## src/rtl/ioctl_upload_pkg.sv

```systemverilog
`default_nettype none
// ============================================================================
//  Module      : ioctl_upload_pkg
//  Description : Shared state encoding, fixed data codes and helpers for the
//                ioctl upload server (core memory -> HPS read path).
//  Revision    : 1.0  initial release
// ============================================================================
package ioctl_upload_pkg;

    // Upload FSM state encoding
    typedef logic [1:0] upload_state_t;
    localparam upload_state_t S_IDLE  = 2'd0;
    localparam upload_state_t S_FETCH = 2'd1;
    localparam upload_state_t S_DRAIN = 2'd2;

    // Byte returned for addresses beyond the save region
    localparam logic [7:0] DIN_OOR     = 8'h00;
    // Byte returned when the memory never acknowledged
    localparam logic [7:0] DIN_TIMEOUT = 8'hFF;

    // True when a requested hps_io byte address falls inside the save region
    function automatic logic addr_in_region(input logic [26:0] addr,
                                            input int unsigned size);
        return 32'(addr) < 32'(size);
    endfunction

endpackage : ioctl_upload_pkg
`default_nettype wire

```

## src/rtl/ioctl_upload_server_settle.sv

```systemverilog
`default_nettype none
// ============================================================================
//  Module      : upload_settle_timer
//  Description : Tracks core writes into the save region and emits a single
//                upload request pulse once writes have been quiet for
//                SETTLE_CYCLES cycles outside of an active upload.
//  Revision    : 1.0  initial release
// ============================================================================
module upload_settle_timer #(
    parameter int SETTLE_CYCLES = 2**20
) (
    input  logic i_clk,
    input  logic i_rst_n,
    input  logic i_dirty,
    input  logic i_upload,
    input  logic i_index_match,
    output logic o_req
);

    localparam int CW = (SETTLE_CYCLES > 1) ? $clog2(SETTLE_CYCLES) : 1;
    localparam logic [CW-1:0] C_CNT_LAST = CW'(SETTLE_CYCLES - 1);

    logic          r_dirty;
    logic [CW-1:0] r_cnt;
    logic          r_upload_d;
    logic          w_rise;
    logic          w_fire;

    // A fresh upload of our index means the HPS is already saving: forget dirt
    assign w_rise = i_upload & ~r_upload_d & i_index_match;
    // Fire on the last quiet cycle; a simultaneous write restarts the wait
    assign w_fire = r_dirty & ~i_upload & ~i_dirty & (r_cnt == C_CNT_LAST);
    assign o_req  = w_fire;

    // Dirty flag and saturating quiet-time counter
    always_ff @(posedge i_clk or negedge i_rst_n) begin
        if (!i_rst_n) begin
            r_dirty    <= 1'b0;
            r_cnt      <= '0;
            r_upload_d <= 1'b0;
        end else begin
            r_upload_d <= i_upload;
            if (i_dirty) begin
                r_dirty <= 1'b1;
                r_cnt   <= '0;
            end else if (w_rise) begin
                r_dirty <= 1'b0;
                r_cnt   <= '0;
            end else if (w_fire) begin
                r_dirty <= 1'b0;
                r_cnt   <= '0;
            end else if (i_upload) begin
                // quiet time only counts once the upload has ended
                r_cnt <= '0;
            end else if (r_dirty && (r_cnt != C_CNT_LAST)) begin
                r_cnt <= r_cnt + 1'b1;
            end
        end
    end

endmodule : upload_settle_timer
`default_nettype wire

```

## src/rtl/ioctl_upload_server.sv

```systemverilog
`default_nettype none
// ============================================================================
//  Module      : ioctl_upload_server
//  Description : Answers hps_io ioctl upload reads for one file index by
//                fetching bytes through a req/ack port into core memory, and
//                requests an upload after core writes to the region settle.
//  Revision    : 1.0  initial release
// ============================================================================
module ioctl_upload_server #(
    parameter logic [15:0] UPLOAD_INDEX  = 16'd4,
    parameter int          AW            = 16,
    parameter int          SIZE          = 1024,
    parameter int          SETTLE_CYCLES = 2**20,
    parameter int          TIMEOUT       = 255
) (
    input  logic          i_EMU_MCLK,
    input  logic          i_EMU_INITRST_n,
    input  logic          ioctl_upload,
    input  logic [15:0]   ioctl_index,
    input  logic [26:0]   ioctl_addr,
    input  logic          ioctl_rd,
    output logic [7:0]    ioctl_din,
    output logic          ioctl_wait,
    output logic          ioctl_upload_req,
    output logic [AW-1:0] o_MEM_ADDR,
    output logic          o_MEM_REQ,
    input  logic          i_MEM_ACK,
    input  logic [7:0]    i_MEM_DATA,
    input  logic          i_DIRTY,
    output logic          o_BUSY,
    output logic          o_ERR
);

    import ioctl_upload_pkg::*;

    localparam logic [7:0] C_TMO_LAST = 8'(TIMEOUT - 1);

    upload_state_t r_state;
    logic [7:0]    r_tmo;
    logic          r_abort;
    logic          r_pend;
    logic [26:0]   r_pend_addr;

    logic          w_idx_match;
    logic          w_hit;
    logic          w_in_range;
    logic          w_hit_inr;
    logic          w_pend_inr;
    logic          w_start;
    logic          w_oor;
    logic [26:0]   w_start_addr;
    logic          w_wait;

    assign w_idx_match = (ioctl_index == UPLOAD_INDEX);
    assign w_hit       = ioctl_upload & w_idx_match & ioctl_rd;
    assign w_in_range  = addr_in_region(ioctl_addr, SIZE);
    assign w_hit_inr   = w_hit & w_in_range;
    assign w_pend_inr  = addr_in_region(r_pend_addr, SIZE);

    // A read queued during DRAIN takes priority over any new strobe in IDLE
    assign w_start_addr = r_pend ? r_pend_addr : ioctl_addr;
    assign w_start      = (r_state == S_IDLE) & (r_pend ? w_pend_inr : w_hit_inr);
    assign w_oor        = (r_state == S_IDLE) & (r_pend ? ~w_pend_inr : (w_hit & ~w_in_range));

    // Stall hps_io while a byte is being fetched or a queued read is pending
    always_comb begin
        w_wait = 1'b0;
        case (r_state)
            S_IDLE:  w_wait = r_pend | w_hit_inr;
            S_FETCH: w_wait = ioctl_upload & ~r_abort;
            S_DRAIN: w_wait = r_pend | w_hit_inr;
            default: w_wait = 1'b0;
        endcase
    end

    assign ioctl_wait = w_wait;
    assign o_BUSY     = (r_state != S_IDLE);

    // Fetch FSM: issue memory read, wait for ack or timeout, absorb late acks
    always_ff @(posedge i_EMU_MCLK or negedge i_EMU_INITRST_n) begin
        if (!i_EMU_INITRST_n) begin
            r_state     <= S_IDLE;
            r_tmo       <= 8'd0;
            r_abort     <= 1'b0;
            r_pend      <= 1'b0;
            r_pend_addr <= 27'd0;
            ioctl_din   <= 8'd0;
            o_MEM_ADDR  <= '0;
            o_MEM_REQ   <= 1'b0;
            o_ERR       <= 1'b0;
        end else begin
            case (r_state)
                S_IDLE: begin
                    r_pend <= 1'b0;
                    if (w_start) begin
                        o_MEM_ADDR <= w_start_addr[AW-1:0];
                        o_MEM_REQ  <= 1'b1;
                        r_tmo      <= 8'd0;
                        r_abort    <= 1'b0;
                        r_state    <= S_FETCH;
                    end else if (w_oor) begin
                        ioctl_din <= DIN_OOR;
                    end
                end
                S_FETCH: begin
                    // once the upload is gone the result is no longer wanted,
                    // but the request stays up so req/ack stays paired
                    if (!ioctl_upload) begin
                        r_abort <= 1'b1;
                    end
                    if (i_MEM_ACK) begin
                        o_MEM_REQ <= 1'b0;
                        r_state   <= S_IDLE;
                        if (ioctl_upload && !r_abort) begin
                            ioctl_din <= i_MEM_DATA;
                        end
                    end else if (r_tmo == C_TMO_LAST) begin
                        ioctl_din <= DIN_TIMEOUT;
                        o_ERR     <= 1'b1;
                        o_MEM_REQ <= 1'b0;
                        r_tmo     <= 8'd0;
                        r_state   <= S_DRAIN;
                    end else begin
                        r_tmo <= r_tmo + 8'd1;
                    end
                end
                S_DRAIN: begin
                    if (w_hit && !r_pend) begin
                        r_pend      <= 1'b1;
                        r_pend_addr <= ioctl_addr;
                    end
                    if (i_MEM_ACK || (r_tmo == C_TMO_LAST)) begin
                        r_tmo   <= 8'd0;
                        r_state <= S_IDLE;
                    end else begin
                        r_tmo <= r_tmo + 8'd1;
                    end
                end
                default: begin
                    o_MEM_REQ <= 1'b0;
                    r_state   <= S_IDLE;
                end
            endcase
        end
    end

    // Write-settle tracking and upload request generation
    upload_settle_timer #(
        .SETTLE_CYCLES (SETTLE_CYCLES)
    ) u_settle (
        .i_clk         (i_EMU_MCLK),
        .i_rst_n       (i_EMU_INITRST_n),
        .i_dirty       (i_DIRTY),
        .i_upload      (ioctl_upload),
        .i_index_match (w_idx_match),
        .o_req         (ioctl_upload_req)
    );

endmodule : ioctl_upload_server
`default_nettype wire

```

## config.mk

```make
export PLATFORM = asap7
export DESIGN_NAME = ioctl_upload_server
export DESIGN_NICKNAME = d
export VERILOG_FILES = /design/src/rtl/ioctl_upload_pkg.sv /design/src/rtl/ioctl_upload_server_settle.sv /design/src/rtl/ioctl_upload_server.sv
export SDC_FILE = /design/constraint.sdc
export NUM_CORES = 1
export LEC_CHECK = 0
export BUFFER_PORTS_ARGS = -buffer_cell BUFx2_ASAP7_75t_R
export CORE_ASPECT_RATIO = 1.4
export CORE_MARGIN = 3
export CORE_UTILIZATION = 49
export CORNER = TC
export CTS_BUF_LIST = BUFx8_ASAP7_75t_R
export DETAILED_ROUTE_END_ITERATION = 8
export PLACE_DENSITY = 0.75
export RECOVER_POWER = 25
export SETUP_SLACK_MARGIN = 20.0
export SLEW_MARGIN = 20
export SYNTH_ARGS = -nofsm -noshare
export SYNTH_HDL_FRONTEND = slang
export SYNTH_SLANG_ARGS = --single-unit
```

## constraint.sdc

```tcl
# times in ps, capacitances in fF
create_clock -name i_EMU_MCLK -period 328 [get_ports i_EMU_MCLK]
set_input_delay 16.4 -clock i_EMU_MCLK [delete_from_list [all_inputs] [get_ports i_EMU_MCLK]]
set_output_delay 16.4 -clock i_EMU_MCLK [all_outputs]
set_load 2 [all_outputs]
```

# [Word level (Yosys, flattened, before mapping)]
# Index checks and enable logic that the tools add are counted.
# Widths: inputs -> output; s select.
[word_totals] regBits=87 output_inout_bits=29 word_cells=112 in_bits=57
[op_classes] magnitude_cmp=2 n_eq_ne=15 addsub=2 n_bitwise=21 mux=37 n_reduce_logical=23
[ops] operator="$mux 20" count=5
[ops] operator="$mux 8" count=9
[ops] operator="$lt 27x11->1 const B" count=2
[ops] operator="$pmux 8 s3" count=1
[ops] operator="$add 20x1->20 const B" count=1
[ops] operator="$eq 20x20->1 const B" count=1
[ops] operator="$ne 20x20->1 const B" count=1
[ops] operator="$eq 16x3->1 const B" count=1
[ops] operator="$mux 16" count=1
[ops] operator="$pmux 8 s2" count=1
[ops] operator="$reduce_and 3->1" count=5
[ops] operator="$ne 2x2->1 const B" count=7
[ops] operator="$and 1x1->1" count=12
[ops] operator="$mux 1" count=11
[ops] operator="$add 8x1->8 const B" count=1
[ops] operator="$eq 8x8->1 const B" count=1
[ops] operator="$mux 2" count=4
[ops] operator="$not 1->1" count=8
[ops] operator="$ne 3x3->1 const B" count=2
[ops] operator="$pmux 1 s2" count=3
[ops] operator="$pmux 2 s3" count=1
[ops] operator="$reduce_and 2->1" count=3
[ops] operator="$reduce_bool 2->1" count=3
[ops] operator="$reduce_bool 3->1" count=2
[ops] operator="11 further kinds" count=14

# [Logic depth before layout (Yosys ltp)]
# Gate-level depths: netlist of run 1.
[depth] word_depth=9 mapped_depth=8

# [Cells and area by module]
# From an unflattened synthesis of run 1, not the netlist that was laid out.
[hier_totals] hier_cells=445 hier_area_um2=66.354
[modules_own_cells] module="ioctl_upload_server" n_inst=1 area_per_inst_um2=48.785 cells_each=336
[modules_own_cells] module="upload_settle_timer" n_inst=1 area_per_inst_um2=17.569 cells_each=109

# [Worst setup path before layout of run 1]
# OpenSTA, ideal clock, no wires.
[synth_timing] kind="register to register" from="register r_tmo[1]" to="register ioctl_din[0]" setup_time_ps=18.8 slack_ps=3.7 synth_period_minus_slack_ps=324.3 stages_incl_launch_ff=8 required_time_ps=309.2 path_buffers=1 arrival_time_ps=305.5 cell_sequence="DFFASRHQNx1 -> OR4x1 -> OR5x1 -> AO21x1 -> AO21x1 -> BUFx3 -> NOR2x2 -> OA21x2"
[synth_between] elab_chain_len=3
[synth_lines] element="start, declared" line="ioctl_upload_server.sv:39" source="logic [7:0] r_tmo;"
[synth_lines] element="start signal, assigned" line="ioctl_upload_server.sv:124" source="r_tmo <= r_tmo + 8'd1;"
[synth_lines] element="start signal, assigned" line="ioctl_upload_server.sv:136" source="r_tmo <= r_tmo + 8'd1;"
[synth_lines] element="$eq 8x8->1" line="ioctl_upload_server.sv:117" source="end else if (r_tmo == C_TMO_LAST) begin"
[synth_lines] element="$ne 3x3->1 (no line)"
[synth_lines] element="$reduce_and 5->1 (no line)"
[synth_lines] element="end signal, assigned" line="ioctl_upload_server.sv:115" source="ioctl_din <= i_MEM_DATA;"
[synth_lines] element="end, declared" line="ioctl_upload_server.sv:22" source="output logic [7:0] ioctl_din,"
# No other way between the ends.
# A chain may end at the register's enable or synchronous reset.

# [Final worst setup path of run 1]
[layout_timing] from="register u_settle.r_cnt[10]" to="register u_settle.r_cnt[19]"
[layout_between] elab_chain_len=6
[layout_lines] element="start, declared" line="ioctl_upload_server_settle.sv:24" source="logic [CW-1:0] r_cnt;"
[layout_lines] element="start signal, assigned" line="ioctl_upload_server_settle.sv:56" source="r_cnt <= r_cnt + 1'b1;"
[layout_lines] element="$add 20x1->20" line="ioctl_upload_server_settle.sv:56"
[layout_lines] element="$mux 20" line="ioctl_upload_server_settle.sv:55" source="end else if (r_dirty && (r_cnt != C_CNT_LAST)) begin"
[layout_lines] element="$mux 20" line="ioctl_upload_server_settle.sv:52" source="end else if (i_upload) begin"
[layout_lines] element="$mux 20" line="ioctl_upload_server_settle.sv:49" source="end else if (w_fire) begin"
[layout_lines] element="$mux 20" line="ioctl_upload_server_settle.sv:46" source="end else if (w_rise) begin"
[layout_lines] element="$mux 20" line="ioctl_upload_server_settle.sv:43" source="if (i_dirty) begin"
# Several ways; a longest one is shown, not always the timed one. The select of a mux whose other input is x is not followed.

==> metrics, run 1 <==
footprint of the multi-input gates 27.83 µm²; Synth warnings 1; post-synthesis sequential area ratio 50.93%; worst-margin pin slew 312.0 ps; startpoint types flop; post-route setup TNS 0 ps; clock skew 4.423 ps; asr flop ratio synth 100.0%; fmax 3325 MHz; TritonCTS Buffers 9; largest net degree at the start of global routing 68; ANT nets after route 0; r2r endpoint u_settle.r_cnt[19]; # H-tree levels 3; core area 127.9 µm²; Crit Path Class flop to flop; Pre-Repair DR Iteration Count 4; Yosys top cell by area DFFASRHQNx1; Worst setup EP type flop; Post-Synthesis Cells 430; #FFs+latches synth 87; worst hold-check path type input pin to flop; R2R Setup Slk 27 ps; Critical Path RT 365 ps; Pleak 0.06740 µW; max-cap viol count 0; Core Rows 49; Die Ht 19.60 µm; Worst-Skew Late Latency 55 ps; Hold Path End r_pend_addr[13]; starting DRC count in detailed routing 93; Initial Util 50.63%; setup ws final 27.28 ps; fill cell count 683; max-slew violation count 0; Routed WL per cell 1.875 µm; mapped cell area 64.75 µm²; die area 308.0 µm²; vias 4,799; Cell Pwr Density 7389 nW/µm²; status complete, no violations; hold_sp ioctl_addr[13]; DP Worst Slack 17.79 ps; IO Pins 86; Synth top area share 50.93%; share of cells above drive strength 1 39.97%; top post-synthesis cells by count 87 x DFFASRHQNx1, 58 x OA21x2, 56 x NAND2x1, 43 x INVx1, 31 x AND3x1; Crit Path Max Fanout 3; crit share post-route 91.68%; Final setup viols 0; RSZ-0062 raised after global routing no; min cycle time layout 300.7 ps; final net count 720; routability cong. 0.5576; FF+latch area 32.98 µm²; Critical Path AT 338 ps; total power 617.4 µW; Synth cell types 32; antenna cells 0; CTS Root Cell BUFx8; routed wire length 1436 µm; Slew HR 2.485%; hold path cells 3; clk slew on worst S/H paths 19 ps; CTS Buffer Depth 2; Via-to-Cell Ratio 6.265; GRT Overall Usage 5.583%; IO buf count 85; Reg2Reg Depth 7; number of global-route vias before repair 4,605; Worst VDD drop 2.988 mV; Hold Fails Final Rpt 0; global-route wire length before repair 2240 µm; residual DRC count 0; CTS sink count 87; Detailed Place HPWL 1114 µm; Overflow after GRT 0; Reg2Reg Launch Point u_settle.r_cnt[10]; syn avg cell area 0.1506 µm²; largest cells by area after synthesis DFFASRHQNx1 51%, OA21x2 9.1%, NAND2x1 7.6%, AND3x1 4.2%, OR3x1 3.5%; ys flop type DFFASRHQNx1; Syn-to-layout area delta 29.05%; most common cell in the netlist DFFASRHQNx1; TritonCTS clock tree done; die width 15.72 µm
worst max-delay path by stage:
| stage | start | cells after the start | endpoint |
|---|---|---|---|
| finish | u_settle.r_cnt[10] | 7 | u_settle.r_cnt[19] |
| global route | r_pend_addr[19] | 7 | r_abort |
| CTS | r_tmo[4] | 7 | r_tmo[6] |
| detailed placement | r_tmo[4] | 6 | ioctl_din[3] |
| global placement | ioctl_index[5] | 8 | r_pend_addr[9] |
| floorplan | r_tmo[1] | 7 | ioctl_din[0] |
routing by layer:
metal | GRT usage, % | part of all wire [%] | wire (µm)
M7 | 0 | 0 | 0
M6 | 0 | 0 | 0
M5 | 2.041 | 4.3 | 62
M4 | 3.897 | 15 | 215
M3 | 11.19 | 50 | 711
M2 | 10.24 | 31 | 446
repair_timing:
item / 4_1_cts / 5_1_grt
endpoints found under the setup margin: 9 / 17
hold buffers: 33 / 3
hold endpoints to repair: 51 / 5
resized for setup: 1 / 3
setup buffers: 1 / 12
gates cloned: 0 / 0
pin swaps: 0 / 4
registers in the layout (all words and copies together), names as in the netlist:
register / count
r_pend: 1
r_tmo: 8
u_settle.r_upload_d: 1
r_abort: 1
r_state: 2
r_pend_addr: 27
u_settle.r_dirty: 1
o_MEM_REQ: 1
u_settle.r_cnt: 20
o_MEM_ADDR: 16
o_ERR: 1
ioctl_din: 8
report_power, final:
| part | switching [µW] | internal [µW] |
|---|---|---|
| registers | 11.6 | 266 |
| clock network | 111 | 111 |
| logic | 61.8 | 56.3 |
| total | 185 | 433 |
kinds of logic (layout without fill, tap and decap cells):
group	count (synthesis)	count (layout)	synth area share, %
and+or+nand+nor	168	168	23.64
AOI/OAI and AO/OA	105	105	17.81
DFF	87	87	50.93
buffers and inverters	63	215	6.057
xor gates and xnor gates	6	6	1.486
other	1	87	0.06755
critical path, stage by stage (launching register included):
cell and delay [ps]:
DFFASRHQNx1 68, OR3x1 40, OR4x1 46, OR3x1 36, OR3x1 38, BUFx3 23, OAI21x1 11, AND2x2 22
stage by stage:
step / hold WS [ps] / std cells / area [µm²] / util (%)
6_report: 0.9148 / 766 / 83.56 / 65.34
5_1_grt: -0.1422 / 766 / 83.56 / 65.34
3_5_place_dp: 31.80 / 701 / 77.62 / 60.70
3_3_place_gp: 32.09 / 701 / 77.62 / 60.70
2_1_floorplan: -4.763 / 516 / 68.51 / -
4_1_cts: 0.3866 / 751 / 82.32 / 64.37
cell type report:
cell class / count / share of cell area, %
timing repair buffer: 156 / 14.38
clock buffer: 10 / 2.094
sequential: 87 / 39.47
multi-input combinational: 279 / 33.31
tie: 87 / 4.554
inverter: 43 / 2.251
clock inverter: 6 / 0.5235
tap: 98 / 3.420
placed cells by master, fill, tap and decap left out, types with 2 or more instances in the layout:
| master | synthesis | final |
|---|---|---|
| OR5x1 | 4 | 4 |
| DFFASRHQNx1 | 87 | 87 |
| OAI22x1 | 2 | 2 |
| INVx1 | 43 | 44 |
| OR4x1 | 14 | 14 |
| OAI21x1 | 14 | 14 |
| OA21x2 | 58 | 58 |
| AND4x1 | 4 | 4 |
| BUFx2 | 12 | 122 |
| NOR2x1 | 6 | 6 |
| AOI21x1 | 11 | 11 |
| AO21x1 | 10 | 9 |
| BUFx3 | 4 | 31 |
| AND2x2 | 16 | 16 |
| BUFx8 | 0 | 10 |
| TIEHIx1 | 1 | 87 |
| AND3x1 | 31 | 31 |
| NOR3x1 | 2 | 2 |
| BUFx6f | 2 | 2 |
| OA211x2 | 3 | 3 |
| XOR2x2 | 5 | 5 |
| INVx3 | 0 | 2 |
| OR2x2 | 7 | 7 |
| AO32x1 | 3 | 3 |
| OR3x1 | 26 | 25 |
| NAND2x1 | 56 | 56 |
(Power assumes the default switching activity.)
==> run 2: changes to the inputs <==
Settings changed: CTS_CLUSTER_SIZE set to 10, PLACE_DENSITY 0.75 to 0.82.
Clock period 328 ps to 335 ps, I/O delays scaled along.
==> run 2 against run 1 <==
Largest cell class unchanged. Combinational power fell by 3%. Clock skew shrank 1.4 ps. Critical path depth down 1. First-iteration DRC count up 11%. Via count is 1.2% lower. Routed wire length fell by 0.63%.
==> metrics, run 2 (same netlist as run 1, synthesis figures left out) <==
fin area 82.44 µm²; Core Rows 49; min cycle time layout 309.9 ps; # H-tree levels 3; FF+latch area 32.98 µm²; placed inst area 77.45 µm²; Crit Path Max Fanout 4; startpoint types flop; Crit Path Class flop to flop; slowest stage delay, CP 63 ps; Routed WL per cell 1.900 µm; routability cong. 0.5399; CTS Root Cell BUFx8; Overflow after GRT 0; Reg2Reg Depth 6; Worst-Skew Late Latency 53 ps; TritonCTS Buffers 9; clock power share 35.3%; Final setup viols 0; GRT Overall Usage 5.573%; fmax 3227 MHz; CTS Buffer Depth 2; Initial Util 50.63%; number of global-route vias before repair 4,506; critical path's slowest cell DFFASRHQNx1; Syn-to-layout area delta 27.31%; CTS sink count 87; IO Pins 86; hold path cells 3; status complete, no violations; largest net degree at the start of global routing 56; Critical Path AT 345 ps; Sequential Power Share 45.6%; Critical Path RT 370 ps; die width 15.72 µm; crit share post-route 92.50%; footprint of the multi-input gates 27.88 µm²; post-route setup TNS 0 ps; max-slew violation count 0; Slew HR 39.81%; vias 4,742; routed wire length 1427 µm; share of cells above drive strength 1 38.59%; antenna cells 0; Biggest register r_pend_addr; setup ws final 25.14 ps; Die Ht 19.60 µm; worst-margin pin slew 192.6 ps; fin cells 751; Detailed Place HPWL 1123 µm; max reg flops 27; biggest regs r_pend_addr: 27 flops, u_settle.r_cnt: 20 flops, o_MEM_ADDR: 16 flops; RSZ-0062 raised after global routing no; Pleak 0.06533 µW; Cell Pwr Density 7235 nW/µm²; max-cap viol count 0; worst hold-check path type input pin to flop; ANT nets after route 0; CP cell instances OR4x1 > OR4x1 > OR3x1 > OR3x1 > XOR2x2 > AND2x2; most frequent cells in the layout 118 x BUFx2, 87 x DFFASRHQNx1, 87 x TIEHIx1; Worst VDD drop 3.233 mV; global-route wire length before repair 2238 µm; clock skew 3.056 ps; IO buf count 85; Cell Int Power 427.1 µW; TritonCTS clock tree done; residual DRC count 0; switching portion of total power 28.37%; die area 308.0 µm²; Hold Fails Final Rpt 0; clk slew on worst S/H paths 16 ps; final net count 708; core area 127.9 µm²; Pre-Repair DR Iteration Count 4; Inst Count DP 699; fill cell count 663; Logic pwr share 19.1%; post-layout util 64.46%; Psw 169.2 µW; starting DRC count in detailed routing 103; Worst setup EP type flop; Via-to-Cell Ratio 6.314; most common cell after layout, fill and taps aside BUFx2; DP Worst Slack 8.488 ps
==> run 2: final cells by class <==
| type | instances | share of cell area, % |
|---|---|---|
| clock buffer | 11 | 2.335 |
| clock inverter | 2 | 0.1415 |
| inverter | 43 | 2.282 |
| multi-input combinational | 279 | 33.82 |
| sequential | 87 | 40.01 |
| tap | 98 | 3.467 |
| tie | 87 | 4.616 |
| timing repair buffer | 144 | 13.34 |
==> run 2: repair_timing <==
| action | CTS | global route |
|---|---|---|
| pin swaps | 0 | 1 |
| gates resized for setup | 2 | 0 |
| setup buffers | 2 | 5 |
| setup endpoints to repair | 16 | 1 |
| hold buffers | 32 | 0 |
| gates cloned | 0 | 0 |
| hold endpoints to repair | 33 | 0 |
==> run 2: critical path: cells and delay by family (launching register included) <==
kind / cells / cell delay, ps
xor gates and xnor gates: 1 / 38
DFF: 1 / 63
and+or+nand+nor: 5 / 190
==> run 2: worst paths after layout <==
path	slack (ps)	from	end
worst max-delay path	25	u_settle.r_cnt[5]	u_settle.r_cnt[18]
max in group asynchronous	194	i_EMU_INITRST_n	r_pend_addr[21]
min in group asynchronous	10	i_EMU_INITRST_n	o_MEM_ADDR[11]
worst min register to register	56	o_ERR	o_ERR
worst min-delay path	4	ioctl_addr[14]	r_pend_addr[14]
worst max register to register	25	u_settle.r_cnt[5]	u_settle.r_cnt[18]
==> run 2: routing by layer <==
metal	track usage [%]	share of wire, %	wire length (µm)
M2	10.09	30	434
M3	11.08	49	696
M4	3.260	13	187
M5	2.934	7.6	108
M6	0	0	0
M7	0	0	0
==> run 2: metrics by stage <==
| stage | power [µW] | hold slack, ps |
|---|---|---|
| after global routing | 615.0 | 2.854 |
| after global placement | 384.5 | 30.54 |
| after CTS | 600.0 | 2.516 |
| after detailed placement | 386.5 | 31.33 |
| after floorplan | 335.4 | -4.413 |
| final | 596.4 | 4.063 |
==> run 2: power groups by stage <==
| stage | sequential (µW) | combinational (µW) | clock, µW |
|---|---|---|---|
| 2_1_floorplan | 279 | 56.2 | 0 |
| 3_3_place_gp | 277 | 107 | 0 |
| 3_5_place_dp | 278 | 109 | 0 |
| 4_1_cts | 272 | 116 | 212 |
| 5_1_grt | 273 | 121 | 221 |
| 6_report | 272 | 114 | 211 |
==> run 3: changes to the inputs <==
Settings changed: ABC_AREA set to 1, GPL_TIMING_DRIVEN set to 0.
==> run 3 against run 2 <==
Via count grew 9.0%. Clock power hardly changed. Final cell count rose by 17%. Die area rose by 9.7%. Fmax grew 2.9%. Critical path type is now flop to output port.
==> metrics, run 3 <==
routability cong. 0.5661; Synth top area share 44.27%; CTS resizes 0; Crit Path Class flop to output port; XOR/XNOR Fraction of Synth Area 2.153%; status complete, no violations; min cycle time layout 301.2 ps; share of cells above drive strength 1 30.83%; post-CTS setup buffers 0; final net count 824; antenna cells 0; max-slew violation count 0; ANT nets after route 0; residual DRC count 0; critical path's slowest cell DFFASRHQNx1; Final setup viols 0; TritonCTS clock tree done; most common cell in the netlist NOR2x1; Worst VDD drop 2.467 mV; #FFs+latches synth 87; post-synthesis compound-gate area fraction 13.00%; Post-Synthesis Cells 535; core area 148.4 µm²; Crit path max-delay family simple AND/OR/NAND/NOR gates; Pleak 0.06966 µW; largest cells by area after synthesis DFFASRHQNx1 44%, NOR2x1 11%, NAND2x1 7.5%, AO21x1 5.5%, INVx1 4.1%; Worst setup EP type output port; Overflow after GRT 0; Pre-Repair DR Iteration Count 4; Core Rows 53; Syn-to-layout area delta 25.47%; post-layout util 62.99%; TritonCTS Buffers 9; syn avg cell area 0.1392 µm²; GRT Overall Usage 5.812%; RSZ-0062 raised after global routing no; Synth warnings 1; Initial Util 50.21%; simple-gate share of the synthesized area 33.63%; clk slew on worst S/H paths 18 ps; fmax 3320 MHz; CTS Buffer Depth 2; DP Worst Slack 36.53 ps; hold path cells 3; slowest stage delay, CP 72 ps; Synth cell types 33; M2 WL 502 µm; number of global-route vias before repair 5,233; max-cap viol count 0; max reg flops 27; critical path depth 7; Reg2Reg Depth 10; Crit Path Max Fanout 3; Hold Fails Final Rpt 0; ys flop type DFFASRHQNx1; routed wire length 1611 µm; Cell Pwr Density 5491 nW/µm²; global-route wire length before repair 2568 µm; die width 16.42 µm; total power 513.1 µW; most common cell after layout, fill and taps aside BUFx2; vias 5,168; biggest regs r_pend_addr: 27 flops, u_settle.r_cnt: 20 flops, o_MEM_ADDR: 16 flops; IO Pins 86; IO buf count 85; CTS Root Cell BUFx8; Critical Path AT 284 ps; top post-synthesis cells by count 97 x NOR2x1, 87 x DFFASRHQNx1, 69 x INVx1, 64 x NAND2x1, 47 x AO21x1; largest family of logic cells by synthesized area simple AND/OR/NAND/NOR gates; crit share post-route 89.92%; Worst-Skew Late Latency 55 ps; most frequent cells in the layout 140 x BUFx2, 97 x NOR2x1, 87 x DFFASRHQNx1, 87 x TIEHIx1, 72 x INVx1; starting DRC count in detailed routing 91; setup ws final 33.77 ps; post-synthesis sequential area ratio 44.27%; Slew HR 47.89%; largest net degree at the start of global routing 37; M3 WL 839 µm; Die Ht 20.59 µm; # H-tree levels 3; Worst Path Buf+Inv 3; startpoint types flop; Via-to-Cell Ratio 5.886; clock skew 4.095 ps; Critical Path RT 318 ps; adder-cell share of the synthesized area 0%; Biggest register r_pend_addr; Routed WL per cell 1.835 µm; CP cell instances NOR2x1 > AND4x1 > INVx1 > NOR2x2 > NAND3x1 > INVx1 > BUFx2; Yosys top cell by area DFFASRHQNx1; CP most frequent cell INVx1; asr flop ratio synth 100.0%; worst-margin pin slew 166.8 ps; Detailed Place HPWL 1278 µm; mapped cell area 74.49 µm²; worst hold-check path type input pin to flop; DR WL M4 178 µm; CTS sink count 87; die area 338.1 µm²; post-route setup TNS 0 ps
[run 3: final cells by class]
cell class	count	area (µm²)
Multi-Input combinational cell	355	36.33
Clock buffer	9	1.575
Sequential cell	87	32.98
Tie cell	87	3.805
Timing Repair Buffer	135	9.842
Fill cell	739	54.91
Buffer	17	1.735
Clock inverter	7	0.6998
Tap cell	106	3.091
Inverter	75	3.397
[run 3: metrics by stage]
step                instances  hold slack [ps]  instance area [µm²]
floorplan                 621           -4.413                78.25
global placement          812            33.63                87.54
detailed placement        814            33.70                88.19
CTS                       875          0.04591                93.75
global route              878          0.01108                93.46
finish                    878            1.023                93.46
[run 3: power by group]
| group | internal (µW) | total (µW) | switching, µW | leakage, µW |
|---|---|---|---|---|
| Sequential | 215 | 222 | 7.01 | 0.0144 |
| Clock | 99.3 | 211 | 112 | 0.00265 |
| Combinational | 32.5 | 79.4 | 46.8 | 0.0526 |
[run 3: cell families (layout without fill, tap and decap cells)]
| kind of cell | count (synthesis) | count (layout) |
|---|---|---|
| compound gates | 97 | 97 |
| xor+xnor | 10 | 10 |
| buf+inv | 92 | 243 |
| flops | 87 | 87 |
| other cells | 1 | 87 |
| simple gates | 248 | 248 |
[run 3: repair_timing]
| action | CTS | global route |
|---|---|---|
| setup endpoints to repair | 0 | 0 |
| hold buffers | 45 | 3 |
| endpoints found under the hold margin | 59 | 3 |
[run 3: path summary, 6_finish.rpt]
| path | slack [ps] | start | endpoint |
|---|---|---|---|
| max | 34 | u_settle.r_cnt[9] | ioctl_upload_req |
| min | 1 | i_DIRTY | u_settle.r_dirty |
| max in group asynchronous | 180 | i_EMU_INITRST_n | r_pend_addr[14] |
| min in group asynchronous | 22 | i_EMU_INITRST_n | ioctl_din[1] |
| max reg2reg | 35 | r_state[0] | ioctl_din[6] |
| min reg2reg | 68 | o_MEM_ADDR[10] | o_MEM_ADDR[10] |
[run 3: tightest hold or removal path, stage by stage]
cell	delay [ps]
BUFx2	15
BUFx2	20
AO21x1	18
[run 3: layer usage]
metal  GRT usage, %  part of all wire, %
M2            10.88                   31
M3            12.36                   52
M4            2.548                   11
M5            2.415                  5.6
M6                0                    0
M7                0                    0
